### config.mk
export PLATFORM = asap7
export DESIGN_NAME = mem_wb
export DESIGN_NICKNAME = d
export VERILOG_FILES = /design/src/rtl/mem_wb.sv
export SDC_FILE = /design/constraint.sdc
export NUM_CORES = 1
export LEC_CHECK = 0
export ABC_AREA = 1
export BUFFER_PORTS_ARGS = -buffer_cell BUFx2_ASAP7_75t_R
export CELL_PAD_IN_SITES_DETAIL_PLACEMENT = 1
export CELL_PAD_IN_SITES_GLOBAL_PLACEMENT = 1
export CORE_MARGIN = 1
export CORE_UTILIZATION = 42
export CORNER = BC
export CTS_CLUSTER_DIAMETER = 15
export DETAILED_ROUTE_END_ITERATION = 16
export PLACE_DENSITY_LB_ADDON = 0.1
export SLEW_MARGIN = 20
export SYNTH_ARGS = -nofsm -noshare
export SYNTH_HDL_FRONTEND = slang
export SYNTH_SLANG_ARGS = --single-unit
### constraint.sdc
# times in ps, capacitances in fF
create_clock -name clk -period 260 [get_ports clk]
set_input_delay 26 -clock clk [delete_from_list [all_inputs] [get_ports clk]]
set_output_delay 26 -clock clk [all_outputs]
set_load 0.5 [all_outputs]
### src/rtl/mem_wb.sv
// mem_wb : MEM/WB pipeline register with load data alignment and RAM wait handling.
//
// Holds one latched instruction from the MEM stage and presents the register-file
// write for it. Loads are aligned and extended from the RAM read word. While an
// aligned load waits for ram_ready, the stage stalls the upstream pipeline. A load
// that waits TIMEOUT cycles is dropped with a one-cycle bus_error.
//
// Ports:
//   clk, rst                  clock, asynchronous active-low reset
//   stall, flush              pipeline hold request / bubble insertion
//   mem_*_flag_in, mem_sel_in access flags and size (0001 byte, 0011 half, 1111 word)
//   result_in                 ALU result, byte address for loads
//   reg_write_en_in/_addr_in  destination register from MEM
//   current_pc_addr_in        PC of the instruction
//   ram_read_data, ram_ready  RAM read word and its valid flag
//   reg_write_en_out/_addr_out, reg_write_data   register-file write port
//   current_pc_addr_out       latched PC (debug)
//   wb_stall_req              stall request to all upstream stages
//   load_misalign, bus_error  one-cycle error indications
module mem_wb #(
   parameter int unsigned TIMEOUT = 16
) (
   input  logic        clk,
   input  logic        rst,
   input  logic        stall,
   input  logic        flush,
   input  logic        mem_read_flag_in,
   input  logic        mem_write_flag_in,
   input  logic        mem_ext_flag_in,
   input  logic [3:0]  mem_sel_in,
   input  logic [31:0] result_in,
   input  logic        reg_write_en_in,
   input  logic [4:0]  reg_write_addr_in,
   input  logic [31:0] current_pc_addr_in,
   input  logic [31:0] ram_read_data,
   input  logic        ram_ready,
   output logic        reg_write_en_out,
   output logic [4:0]  reg_write_addr_out,
   output logic [31:0] reg_write_data,
   output logic [31:0] current_pc_addr_out,
   output logic        wb_stall_req,
   output logic        load_misalign,
   output logic        bus_error
);

   typedef enum logic [1:0] {IDLE, WAIT, ERR} state_t;

   localparam logic [7:0] TIMEOUT_CNT = 8'(TIMEOUT);

   // Latched instruction
   logic        v_read, v_write, v_ext, v_reg_write_en;
   logic [3:0]  v_sel;
   logic [31:0] v_result, v_pc;
   logic [4:0]  v_reg_write_addr;

   state_t      state, state_next;
   logic [7:0]  cnt, cnt_next;
   logic        advance;

   logic        load_ok;
   logic [7:0]  byte_val;
   logic [15:0] half_val;
   logic [31:0] load_data;

   // The store flag is latched with the rest of the instruction, but a store needs
   // no write-back action, so nothing downstream consumes it.
   logic        unused_store;
   assign unused_store = v_write;

   assign advance = !stall && !wb_stall_req;

   // NOTE: every register here is plain flop state, so all of it is cleared by
   // the asynchronous reset; sequential state is written with <= only.
   always_ff @(posedge clk or negedge rst) begin
      if (!rst) begin
         v_read           <= 1'b0;
         v_write          <= 1'b0;
         v_ext            <= 1'b0;
         v_sel            <= 4'd0;
         v_result         <= 32'd0;
         v_reg_write_en   <= 1'b0;
         v_reg_write_addr <= 5'd0;
         v_pc             <= 32'd0;
      end else if (advance) begin
         if (flush) begin
            v_read           <= 1'b0;
            v_write          <= 1'b0;
            v_ext            <= 1'b0;
            v_sel            <= 4'd0;
            v_result         <= 32'd0;
            v_reg_write_en   <= 1'b0;
            v_reg_write_addr <= 5'd0;
            v_pc             <= 32'd0;
         end else begin
            v_read           <= mem_read_flag_in;
            v_write          <= mem_write_flag_in;
            v_ext            <= mem_ext_flag_in;
            v_sel            <= mem_sel_in;
            v_result         <= result_in;
            v_reg_write_en   <= reg_write_en_in;
            v_reg_write_addr <= reg_write_addr_in;
            v_pc             <= current_pc_addr_in;
         end
      end
   end

   always_ff @(posedge clk or negedge rst) begin
      if (!rst) begin
         state <= IDLE;
         cnt   <= 8'd0;
      end else begin
         state <= state_next;
         cnt   <= cnt_next;
      end
   end

   // Load alignment and lane extraction
   always_comb begin
      // NOTE: defaults first so every path assigns every output (no latches).
      load_ok   = 1'b0;
      load_data = ram_read_data;
      byte_val  = ram_read_data[8*v_result[1:0] +: 8];
      half_val  = v_result[1] ? ram_read_data[31:16] : ram_read_data[15:0];
      case (v_sel)
         4'b0001: begin
            load_ok   = 1'b1;
            load_data = {{24{v_ext & byte_val[7]}}, byte_val};
         end
         4'b0011: begin
            load_ok   = !v_result[0];
            load_data = {{16{v_ext & half_val[15]}}, half_val};
         end
         4'b1111: load_ok = (v_result[1:0] == 2'b00);
         default: load_ok = 1'b0;
      endcase
   end

   // FSM next state and write-back outputs
   always_comb begin
      state_next       = IDLE;
      cnt_next         = 8'd0;
      wb_stall_req     = 1'b0;
      load_misalign    = 1'b0;
      bus_error        = 1'b0;
      reg_write_en_out = 1'b0;
      reg_write_data   = 32'd0;
      case (state)
         ERR: bus_error = 1'b1;
         default: begin
            if (v_read && !load_ok) begin
               load_misalign = 1'b1;
            end else if (v_read && !ram_ready) begin
               wb_stall_req = 1'b1;
               cnt_next     = cnt + 8'd1;
               state_next   = (cnt_next == TIMEOUT_CNT) ? ERR : WAIT;
            end else if (v_read) begin
               reg_write_en_out = v_reg_write_en;
               reg_write_data   = load_data;
            end else begin
               reg_write_en_out = v_reg_write_en;
               reg_write_data   = v_result;
            end
         end
      endcase
   end

   assign reg_write_addr_out  = v_reg_write_addr;
   assign current_pc_addr_out = v_pc;

endmodule

==> results of run 1 <==
-- layer usage --
metal / track usage / share of wire / up-vias
M1: - / - / 3088
M7: 0 / 0 / -
M2: 0.226 / 0.38 / 4187
M6: 0 / 0 / 2
M3: 0.203 / 0.48 / 378
M5: 0.0251 / 0.036 / 2
M4: 0.0378 / 0.096 / 95
-- worst reg2reg max path, delay by kind of cell (launching register included) --
family / cells / stage delay, ps
AO/OA/AOI/OAI: 2 / 45
buffers and inverters: 5 / 98
flip-flops: 1 / 51
AND/OR/NAND/NOR: 5 / 60
-- logic make-up after synthesis --
kind of cell / share of synthesized area
other: 0.000462
AO/OA/AOI/OAI: 0.143
XOR/XNOR: 0.00508
flip-flops: 0.344
AND/OR/NAND/NOR: 0.387
buffers and inverters: 0.121
-- state kept, by name (all words and copies together), names as in the netlist --
name / count
v_read: 1
v_sel: 4
state: 2
cnt: 8
v_reg_write_en: 1
current_pc_addr_out: 32
v_ext: 1
reg_write_addr_out: 5
v_result: 32
-- stage by stage --
step                      power, mW   util  instance area, µm²  setup TNS, ps
after floorplan               0.812      -                98.4              0
after global placement        0.966  0.514                 114              0
after detailed placement      0.968  0.514                 114              0
after CTS                      1.36  0.557                 124           -572
after global routing           1.44  0.577                 128          -1291
final                          1.39  0.577                 128           -583
-- cell usage after synthesis (all sizes together) (6+ instances only) --
| cell type | count |
|---|---|
| NOR2 | 126 |
| AOI211 | 8 |
| AND2 | 21 |
| NAND2 | 248 |
| AO221 | 6 |
| DFFASRHQN | 86 |
| INV | 174 |
| OAI21 | 35 |
| AO21 | 22 |
| AOI22 | 6 |
| OA21 | 11 |
| AOI21 | 28 |
| BUF | 42 |
-- final cells by class --
class                   count  area (µm²)  area share
well taps                 110        3.21      0.0250
flip-flops and latches     86        32.6       0.254
multi-input cells         529        52.6       0.411
inverters                 174        7.70      0.0601
tie cells                  86        3.76      0.0294
clock buffers              11        1.33      0.0104
repair buffers            312        26.4       0.206
clock inverters             5       0.467     0.00364
-- timing repair --
item / in CTS / in global routing
pin swaps: 13 / 25
setup buffers: 13 / 5
cloned: 3 / 8
hold buffers: 75 / 0
gates resized for setup: 35 / 51
endpoints found under the hold margin: 104 / 0
endpoints found under the setup margin: 34 / 107
-- report_power, final --
group / internal [mW] / switching (mW) / total (mW)
clock: 0.140 / 0.191 / 0.331
sequential: 0.400 / 0.0197 / 0.420
combinational: 0.284 / 0.351 / 0.635
total: 0.823 / 0.562 / 1.39
-- worst paths after layout --
kind                                              start                       to  slack [ps]  cells after the start
worst max register to register                 v_sel[3]  current_pc_addr_out[31]          -7                     12
min in group clk                          mem_sel_in[3]                 v_sel[3]           2                      5
worst min register to register  current_pc_addr_out[29]  current_pc_addr_out[29]          49                      3
max in group asynchronous                           rst             v_result[28]         176                      3
worst min-delay path                                rst             v_result[11]        -0.3                      2
worst max-delay path                           v_sel[3]       reg_write_data[29]         -17                     10
==> results.txt, run 1 <==
Detailed Place HPWL: 1690 µm
Critical Path End Type: output port
CP arrival: 251 ps
Class of the tightest hold or removal check: primary input to asynchronous set/reset pin
Yosys reg bits: 86
Number of DRC violations after detailed routing: 0
Number of endpoints failing setup at the final stage: 68
Area added between synthesis and finish: 35.2%
Die height: 17.0 µm
Number of rows created at floorplan: 55
Total power per unit cell area: 10800 nW/µm²
GRT Resource Usage Total: 0.100
Antenna cells: 0
Unique cell type count in the Yosys netlist: 26
Worst-skew pair later-pin latency: 49 ps
Proportion of layout cells with a drive suffix above 1: 0.337
Setup Slack @ Placement: 11.6 ps
Count of yosys warnings during synthesis: 1
Critical path class: register to output port
Clock transition time at the flip-flop clock pins of the worst setup and hold paths: 22 ps
Most common cell after layout, fill and taps aside: BUFx2_ASAP7_75t_R
Avg WL per Cell: 1.86 µm
Minimum period implied by the final worst setup slack: 277 ps
Critical path buffers and inverters: 3
Proportion of netlist area held by the largest area contributor: 0.344
Main synth FF type: DFFASRHQNx1_ASAP7_75t_R
Slowest stage cell on the critical path: DFFASRHQNx1_ASAP7_75t_R
Largest net degree at the start of global routing: 56
Leak pwr: 67.9 nW
Number of global-route vias before repair: 7711
Initial core utilization: 0.426
Slew @ Worst Pin: 119 ps
Non-filler cells in the finished layout: 1313
Aggregate routed wire length: 2450 µm
Delay of the slowest critical-path stage: 51 ps
Total routed wire length on the M2 layer: 941 µm
Max Slew Vio Count: 0
DIE AREA: 290 µm²
Slew headroom: 0.629
Setup slack of the critical path after layout: -16.9 ps
Fraction of registers with async set or reset after synthesis: 1.00
Hold violation total from the final report: 1
Top library cells by usage in the layout, fill and taps aside: BUFx2_ASAP7_75t_R, NAND2x1_ASAP7_75t_R, INVx1_ASAP7_75t_R
Worst IR drop on VDD: 4960 µV
Die boundary width: 17.0 µm
Port bufs: 185
Clock sink count: 86
Clk_skew: 3.63 ps
Ordered list of cells on the worst path: NAND2x2, NOR2x2, AOI21x1, INVx1, OAI21x1, NOR2x2, BUFx6f, OAI21x1, NOR2x1, BUFx3
M4 layer wire length in the routed design: 236 µm
Area of the mapped netlist: 94.7 µm²
Count of routing violations after the opening detailed-route iteration: 126
Clock tree from TritonCTS: built
Fmax achieved: 3.61 GHz
Kind of cell with the highest combined delay on the critical path: simple AND/OR/NAND/NOR gates
H-Tree Depth: 3
Cts bufs inserted: 9
MaxCap Viol Count: 0
CP Data Required Time: 234 ps
Global placer's final weighted congestion: 0.581
Buffer type at the clock tree root: BUFx4_ASAP7_75t_R
Critical Path Start Type: register
RSZ-0062 raised after global routing: true
Crit-path max FO: 7
Global-route wire length before repair: 3710 µm
I/O pin total: 187
Cell types occupying the most area after synthesis: DFFASRHQNx1_ASAP7_75t_R, NAND2x1_ASAP7_75t_R, NOR2x1_ASAP7_75t_R
First-pass detailed-route iteration total: 3
Mean number of vias per cell: 5.90
CORE AREA: 222 µm²
Total number of vias: 7752
DRT antenna net count: 0
Post-synthesis sequential area ratio: 0.344
Hold Worst Slack: -0.268 ps
Nets: 1312
Number of inserted filler cells in the final layout: 1843
Count of mapped cells out of synthesis: 831
Number of placed instances with taps included: 1193
Grt total ovfl: 0
Failing checks: negative hold slack, negative setup slack
Synth area leader: DFFASRHQNx1_ASAP7_75t_R
Post-route clock period utilization: 1.07
Mean instance size in the synthesized netlist: 0.114 µm²
CTS max path bufs: 2
Total M3 wirelength after detailed routing: 1180 µm
Run status: finished, violations left
(Power assumes the default switching activity.)
==> run 2, diff against run 1 <==
BUFFER_PORTS_ARGS = -buffer_cell BUFx3_ASAP7_75t_R   (was -buffer_cell BUFx2_ASAP7_75t_R)
==> run 2 against run 1 <==
The run ends with negative setup slack unresolved. Flip-flop and latch count unchanged. Cell area increased by 0.58%. Via count decreased by 0.46%. Register-to-register slack improved by 11 ps. Critical path depth increased by 1. Total power increased by 0.86%. Core utilization increased by 0.33 points. Worst setup slack got worse by 3.4 ps. Routed wire length increased by 1.4%. Critical endpoint is now reg_write_data[9]. Largest cell class unchanged. Largest power group unchanged.
==> results.txt, run 2 (synthesis gave the netlist of run 1 again) <==
Nets: 1316
CTS max path bufs: 2
Aggregate routed wire length: 2480 µm
Number of endpoints failing setup at the final stage: 33
Clock sink count: 86
Placed Area: 117 µm²
Failing checks: negative setup slack
Setup slack of the critical path after layout: -20.3 ps
Fmax achieved: 3.57 GHz
Port bufs: 185
Slew @ Worst Pin: 153 ps
Number of DRC violations after detailed routing: 0
Setup Slack @ Placement: 11.1 ps
Global placer's final weighted congestion: 0.590
Slew headroom: 0.520
CP arrival: 254 ps
Cts bufs inserted: 9
Global-route wire length before repair: 3820 µm
Total power consumption of the routed design: 1.40 mW
MaxCap Viol Count: 0
Number of rows created at floorplan: 55
Util after Layout: 0.580
RSZ-0062 raised after global routing: true
CORE AREA: 222 µm²
First-pass detailed-route iteration total: 4
Clock tree from TritonCTS: built
Proportion of layout cells with a drive suffix above 1: 0.316
DRT antenna net count: 0
Buffer type at the clock tree root: BUFx4_ASAP7_75t_R
Hold violation total from the final report: 0
Count of routing violations after the opening detailed-route iteration: 88
Minimum period implied by the final worst setup slack: 280 ps
Critical Path Start Type: register
Worst-skew pair later-pin latency: 50 ps
Clk_skew: 4.94 ps
Antenna cells: 0
CP Data Required Time: 234 ps
Die boundary width: 17.0 µm
DIE AREA: 290 µm²
Run status: finished, violations left
Grt total ovfl: 0
Post-route clock period utilization: 1.08
Final Instance Area: 129 µm²
Largest net degree at the start of global routing: 49
H-Tree Depth: 3
GRT Resource Usage Total: 0.104
Number of global-route vias before repair: 7687
Mean number of vias per cell: 5.86
Critical path class: register to output port
Initial core utilization: 0.426
Crit-path max FO: 6
Total number of vias: 7716
Clock transition time at the flip-flop clock pins of the worst setup and hold paths: 21 ps
Avg WL per Cell: 1.88 µm
Most common cell after layout, fill and taps aside: NAND2x1_ASAP7_75t_R
Leak pwr: 69.3 nW
Die height: 17.0 µm
Detailed Place HPWL: 1710 µm
Area added between synthesis and finish: 36.0%
I/O pin total: 187
Worst IR drop on VDD: 4560 µV
Max Slew Vio Count: 0
Total power per unit cell area: 10800 nW/µm²
Number of inserted filler cells in the final layout: 1823
Class of the tightest hold or removal check: primary input to register
Critical Path End Type: output port
Hold Worst Slack: 2.22 ps
Top library cells by usage in the layout, fill and taps aside: NAND2x1_ASAP7_75t_R, BUFx3_ASAP7_75t_R, INVx1_ASAP7_75t_R
-- run 2: power breakdown --
| group | total [mW] | leakage [nW] | switching [mW] | internal [mW] |
|---|---|---|---|---|
| Sequential | 0.420 | 9.29 | 0.0198 | 0.400 |
| Clock | 0.325 | 1.32 | 0.196 | 0.128 |
| Combinational | 0.653 | 58.7 | 0.346 | 0.307 |
| Total | 1.40 | 69.3 | 0.562 | 0.835 |
-- run 2: layer usage --
layer / GRT usage / routed length [µm]
M2: 0.236 / 921
M3: 0.211 / 1210
M4: 0.0397 / 272
M5: 0.0231 / 78
M6: 0 / 0
M7: 0 / 0
-- run 2: cell type report --
type | count | area (µm²) | area share
tap | 110 | 3.21 | 0.0249
tie | 86 | 3.76 | 0.0292
timing repair buffer | 316 | 28.3 | 0.220
inverter | 174 | 7.71 | 0.0599
multi-input combinational | 529 | 51.1 | 0.397
clock buffer | 11 | 1.22 | 0.00950
clock inverter | 5 | 0.889 | 0.00690
sequential | 86 | 32.6 | 0.253
-- run 2: worst paths after layout --
path / cells past startpoint / slack, ps / to / start
max: 11 / -20 / reg_write_data[9] / v_sel[2]
min: 5 / 2 / v_sel[3] / mem_sel_in[3]
max reg2reg: 12 / 4 / current_pc_addr_out[8] / v_sel[2]
min reg2reg: 2 / 50 / cnt[2] / cnt[1]
max in group asynchronous: 3 / 224 / current_pc_addr_out[2] / rst
min in group asynchronous: 3 / 6 / cnt[0] / rst
-- run 2: worst max-delay path, stage by stage (launching register included) --
cell and delay (ps):
DFFASRHQNx1_ASAP7_75t_R 53, NAND2x2_ASAP7_75t_R 17, BUFx6f_ASAP7_75t_R 16, INVx3_ASAP7_75t_R 5, NAND3x1_ASAP7_75t_R 9, NAND2x1_ASAP7_75t_R 9, OAI21x1_ASAP7_75t_R 15, NOR2x2_ASAP7_75t_R 21
BUFx12f_ASAP7_75t_R 22, OAI21x1_ASAP7_75t_R 7, NOR2x1_ASAP7_75t_R 12, BUFx3_ASAP7_75t_R 14
-- run 2: timing repair --
action / CTS / global route
endpoints found under the setup margin: 34 / 84
hold buffers: 77 / 0
gates cloned: 4 / 3
hold endpoints to repair: 99 / 0
pin swaps: 14 / 10
setup buffers: 15 / 10
resized for setup: 21 / 16
-- run 2: metrics by stage --
| stage | instances | TNS [ps] |
|---|---|---|
| after floorplan | 916 | 0 |
| after global placement | 1192 | 0 |
| after detailed placement | 1192 | 0 |
| after CTS | 1304 | -593 |
| after global routing | 1317 | -847 |
| final | 1317 | -481 |
==> run 3, diff against run 2 <==
CORE_ASPECT_RATIO = 1.5   (was not set)
==> run 3 against run 2 <==
The run still ends with negative setup slack unresolved. Non-clock buffer count shrank 10. Register-to-register slack about the same. Core utilization fell by 0.34 points. Via count about the same. Fmax rose by 0.17%. Routed wire length increased by 1.3%. Clock-buffer cell count stayed put. Sequential power about the same. Total power is 5.1% lower. Hold slack better by 7.5 ps. Final cell count rose by 0.76%. Clock skew shrank 1.7 ps. Largest power group unchanged.
==> results.txt, run 3 (synthesis gave the netlist of run 1 again) <==
Run status: finished, violations left
Failing checks: negative setup slack
Number of placed instances with taps included: 1216
Clock tree from TritonCTS: built
Critical path buffers and inverters: 3
Post-route clock period utilization: 1.08
Kind of cell with the highest combined delay on the critical path: simple AND/OR/NAND/NOR gates
GRT Resource Usage Total: 0.107
Critical path class: register to output port
DRT antenna net count: 0
Most common cell after layout, fill and taps aside: NAND2x1_ASAP7_75t_R
H-Tree Depth: 3
Leak pwr: 67.4 nW
Beginning of the worst register-to-register path: v_sel[3]
Initial core utilization: 0.429
Critical Path End Type: output port
Origin of the worst min-delay path: result_in[0]
Final Instance Area: 127 µm²
CORE AREA: 221 µm²
Clock sink count: 86
Fraction of power consumed by combinational cells: 0.482
Switching pwr: 0.532 mW
RSZ-0062 raised after global routing: true
Worst-skew pair later-pin latency: 49 ps
Die boundary width: 14.3 µm
Mean number of vias per cell: 5.82
CP Data Required Time: 234 ps
CP arrival: 254 ps
Number of rows created at floorplan: 67
I/O pin total: 187
Aggregate routed wire length: 2510 µm
Largest net degree at the start of global routing: 59
Total number of vias: 7717
Setup Slack @ Placement: 15.8 ps
Global-route wire length before repair: 3940 µm
Avg WL per Cell: 1.89 µm
Setup TNS: -463 ps
Buffer type at the clock tree root: BUFx4_ASAP7_75t_R
Sequential Power Share: 0.318
Setup slack of the critical path after layout: -19.8 ps
CTS max path bufs: 2
MaxCap Viol Count: 0
Antenna cells: 0
Slew @ Worst Pin: 155 ps
Part of the power in the clock network: 0.200
Slew headroom: 0.516
Nets: 1305
Detailed Place HPWL: 1760 µm
Worst IR drop on VDD: 2850 µV
Grt total ovfl: 0
Clk_skew: 3.28 ps
Cts bufs inserted: 9
Switching share of power: 0.401
Die height: 20.4 µm
Slowest stage cell on the critical path: DFFASRHQNx1_ASAP7_75t_R
Crit-path max FO: 6
Class of the tightest hold or removal check: primary input to register
Area added between synthesis and finish: 34.4%
Non-filler cells in the finished layout: 1327
Number of inserted filler cells in the final layout: 1857
Port bufs: 185
DIE AREA: 291 µm²
Global placer's final weighted congestion: 0.571
Number of global-route vias before repair: 7839
Count of routing violations after the opening detailed-route iteration: 109
Internal power: 0.795 mW
Fmax achieved: 3.57 GHz
Ordered list of cells on the worst path: NAND2x2, NOR2x2, AOI21x1, INVx1, OAI21x1, NOR2x2, BUFx6f, OAI21x1, NOR2x1, BUFx3
Placed Area: 118 µm²
Worst setup path startpoint: v_sel[3]
Minimum period implied by the final worst setup slack: 280 ps
Proportion of layout cells with a drive suffix above 1: 0.308
Hold violation total from the final report: 0
Critical Path Start Type: register
Total power per unit cell area: 10400 nW/µm²
First-pass detailed-route iteration total: 4
Number of DRC violations after detailed routing: 0
Number of endpoints failing setup at the final stage: 34
Clock transition time at the flip-flop clock pins of the worst setup and hold paths: 19 ps
Delay of the slowest critical-path stage: 51 ps
Total power consumption of the routed design: 1.33 mW
Max Slew Vio Count: 0
Top library cells by usage in the layout, fill and taps aside: NAND2x1_ASAP7_75t_R, BUFx3_ASAP7_75t_R, INVx1_ASAP7_75t_R
Internal reg-to-reg setup slack: 5 ps
==> run 3: cell count changes in the layout (fill, tap and decap cells not counted), sizes merged <==
cell     change
BUF         -10
CKINVDC      -2
INV          -1
NAND2        -1
==> run 3: power by group through the flow <==
stage                     logic, mW  registers (mW)  clock network [mW]
after floorplan               0.382           0.430                   0
after global placement        0.572           0.432                   0
after detailed placement      0.574           0.433                   0
after CTS                     0.631           0.422               0.272
after global routing          0.673           0.424               0.285
final                         0.640           0.422               0.265
==> run 3: per-stage QoR <==
step	hold WS, ps	utilization
floorplan	9.10	-
global placement	44.6	0.532
detailed placement	45.3	0.532
CTS	0.420	0.571
global route	7.04	0.577
finish	9.77	0.577
==> run 3: timing repair <==
item,4_1_cts,5_1_grt
pin swaps,9,11
hold buffers,75,3
gates cloned,4,1
hold endpoints to repair,116,10
endpoints found under the setup margin,34,57
gates resized for setup,21,8
setup buffers,11,4
==> run 3: routing by layer <==
layer | GRT usage | vias up | wire [µm]
M1 | - | 3070 | -
M2 | 0.216 | 4175 | 896
M3 | 0.234 | 377 | 1300
M4 | 0.0355 | 95 | 210
M5 | 0.0344 | 0 | 108
M6 | 0 | 0 | 0
M7 | 0 | - | 0
==> run 3: worst min-delay path, stage by stage <==
cell and delay (ps):
BUFx2_ASAP7_75t_R 11, BUFx3_ASAP7_75t_R 11, INVx1_ASAP7_75t_R 5, NOR2x1_ASAP7_75t_R 6
NAND2x1_ASAP7_75t_R 8, NAND2x1_ASAP7_75t_R 6
==> run 3: final timing paths <==
kind                       cells past startpoint                     to
max                                           10     reg_write_data[16]
min                                            6            v_result[0]
max reg2reg                                   11            v_result[1]
min reg2reg                                    3           v_result[27]
max in group asynchronous                      4  reg_write_addr_out[2]
min in group asynchronous                      3               state[1]
==> run 3: area by class of cell <==
class	count	area (µm²)	area share
Clock buffer	11	1.06	0.00836
Multi-Input combinational cell	528	50.9	0.400
Timing Repair Buffer	306	27.2	0.214
Tap cell	134	3.91	0.0307
Inverter	174	7.71	0.0606
Tie cell	86	3.76	0.0295
Clock inverter	2	0.146	0.00115
Sequential cell	86	32.6	0.256
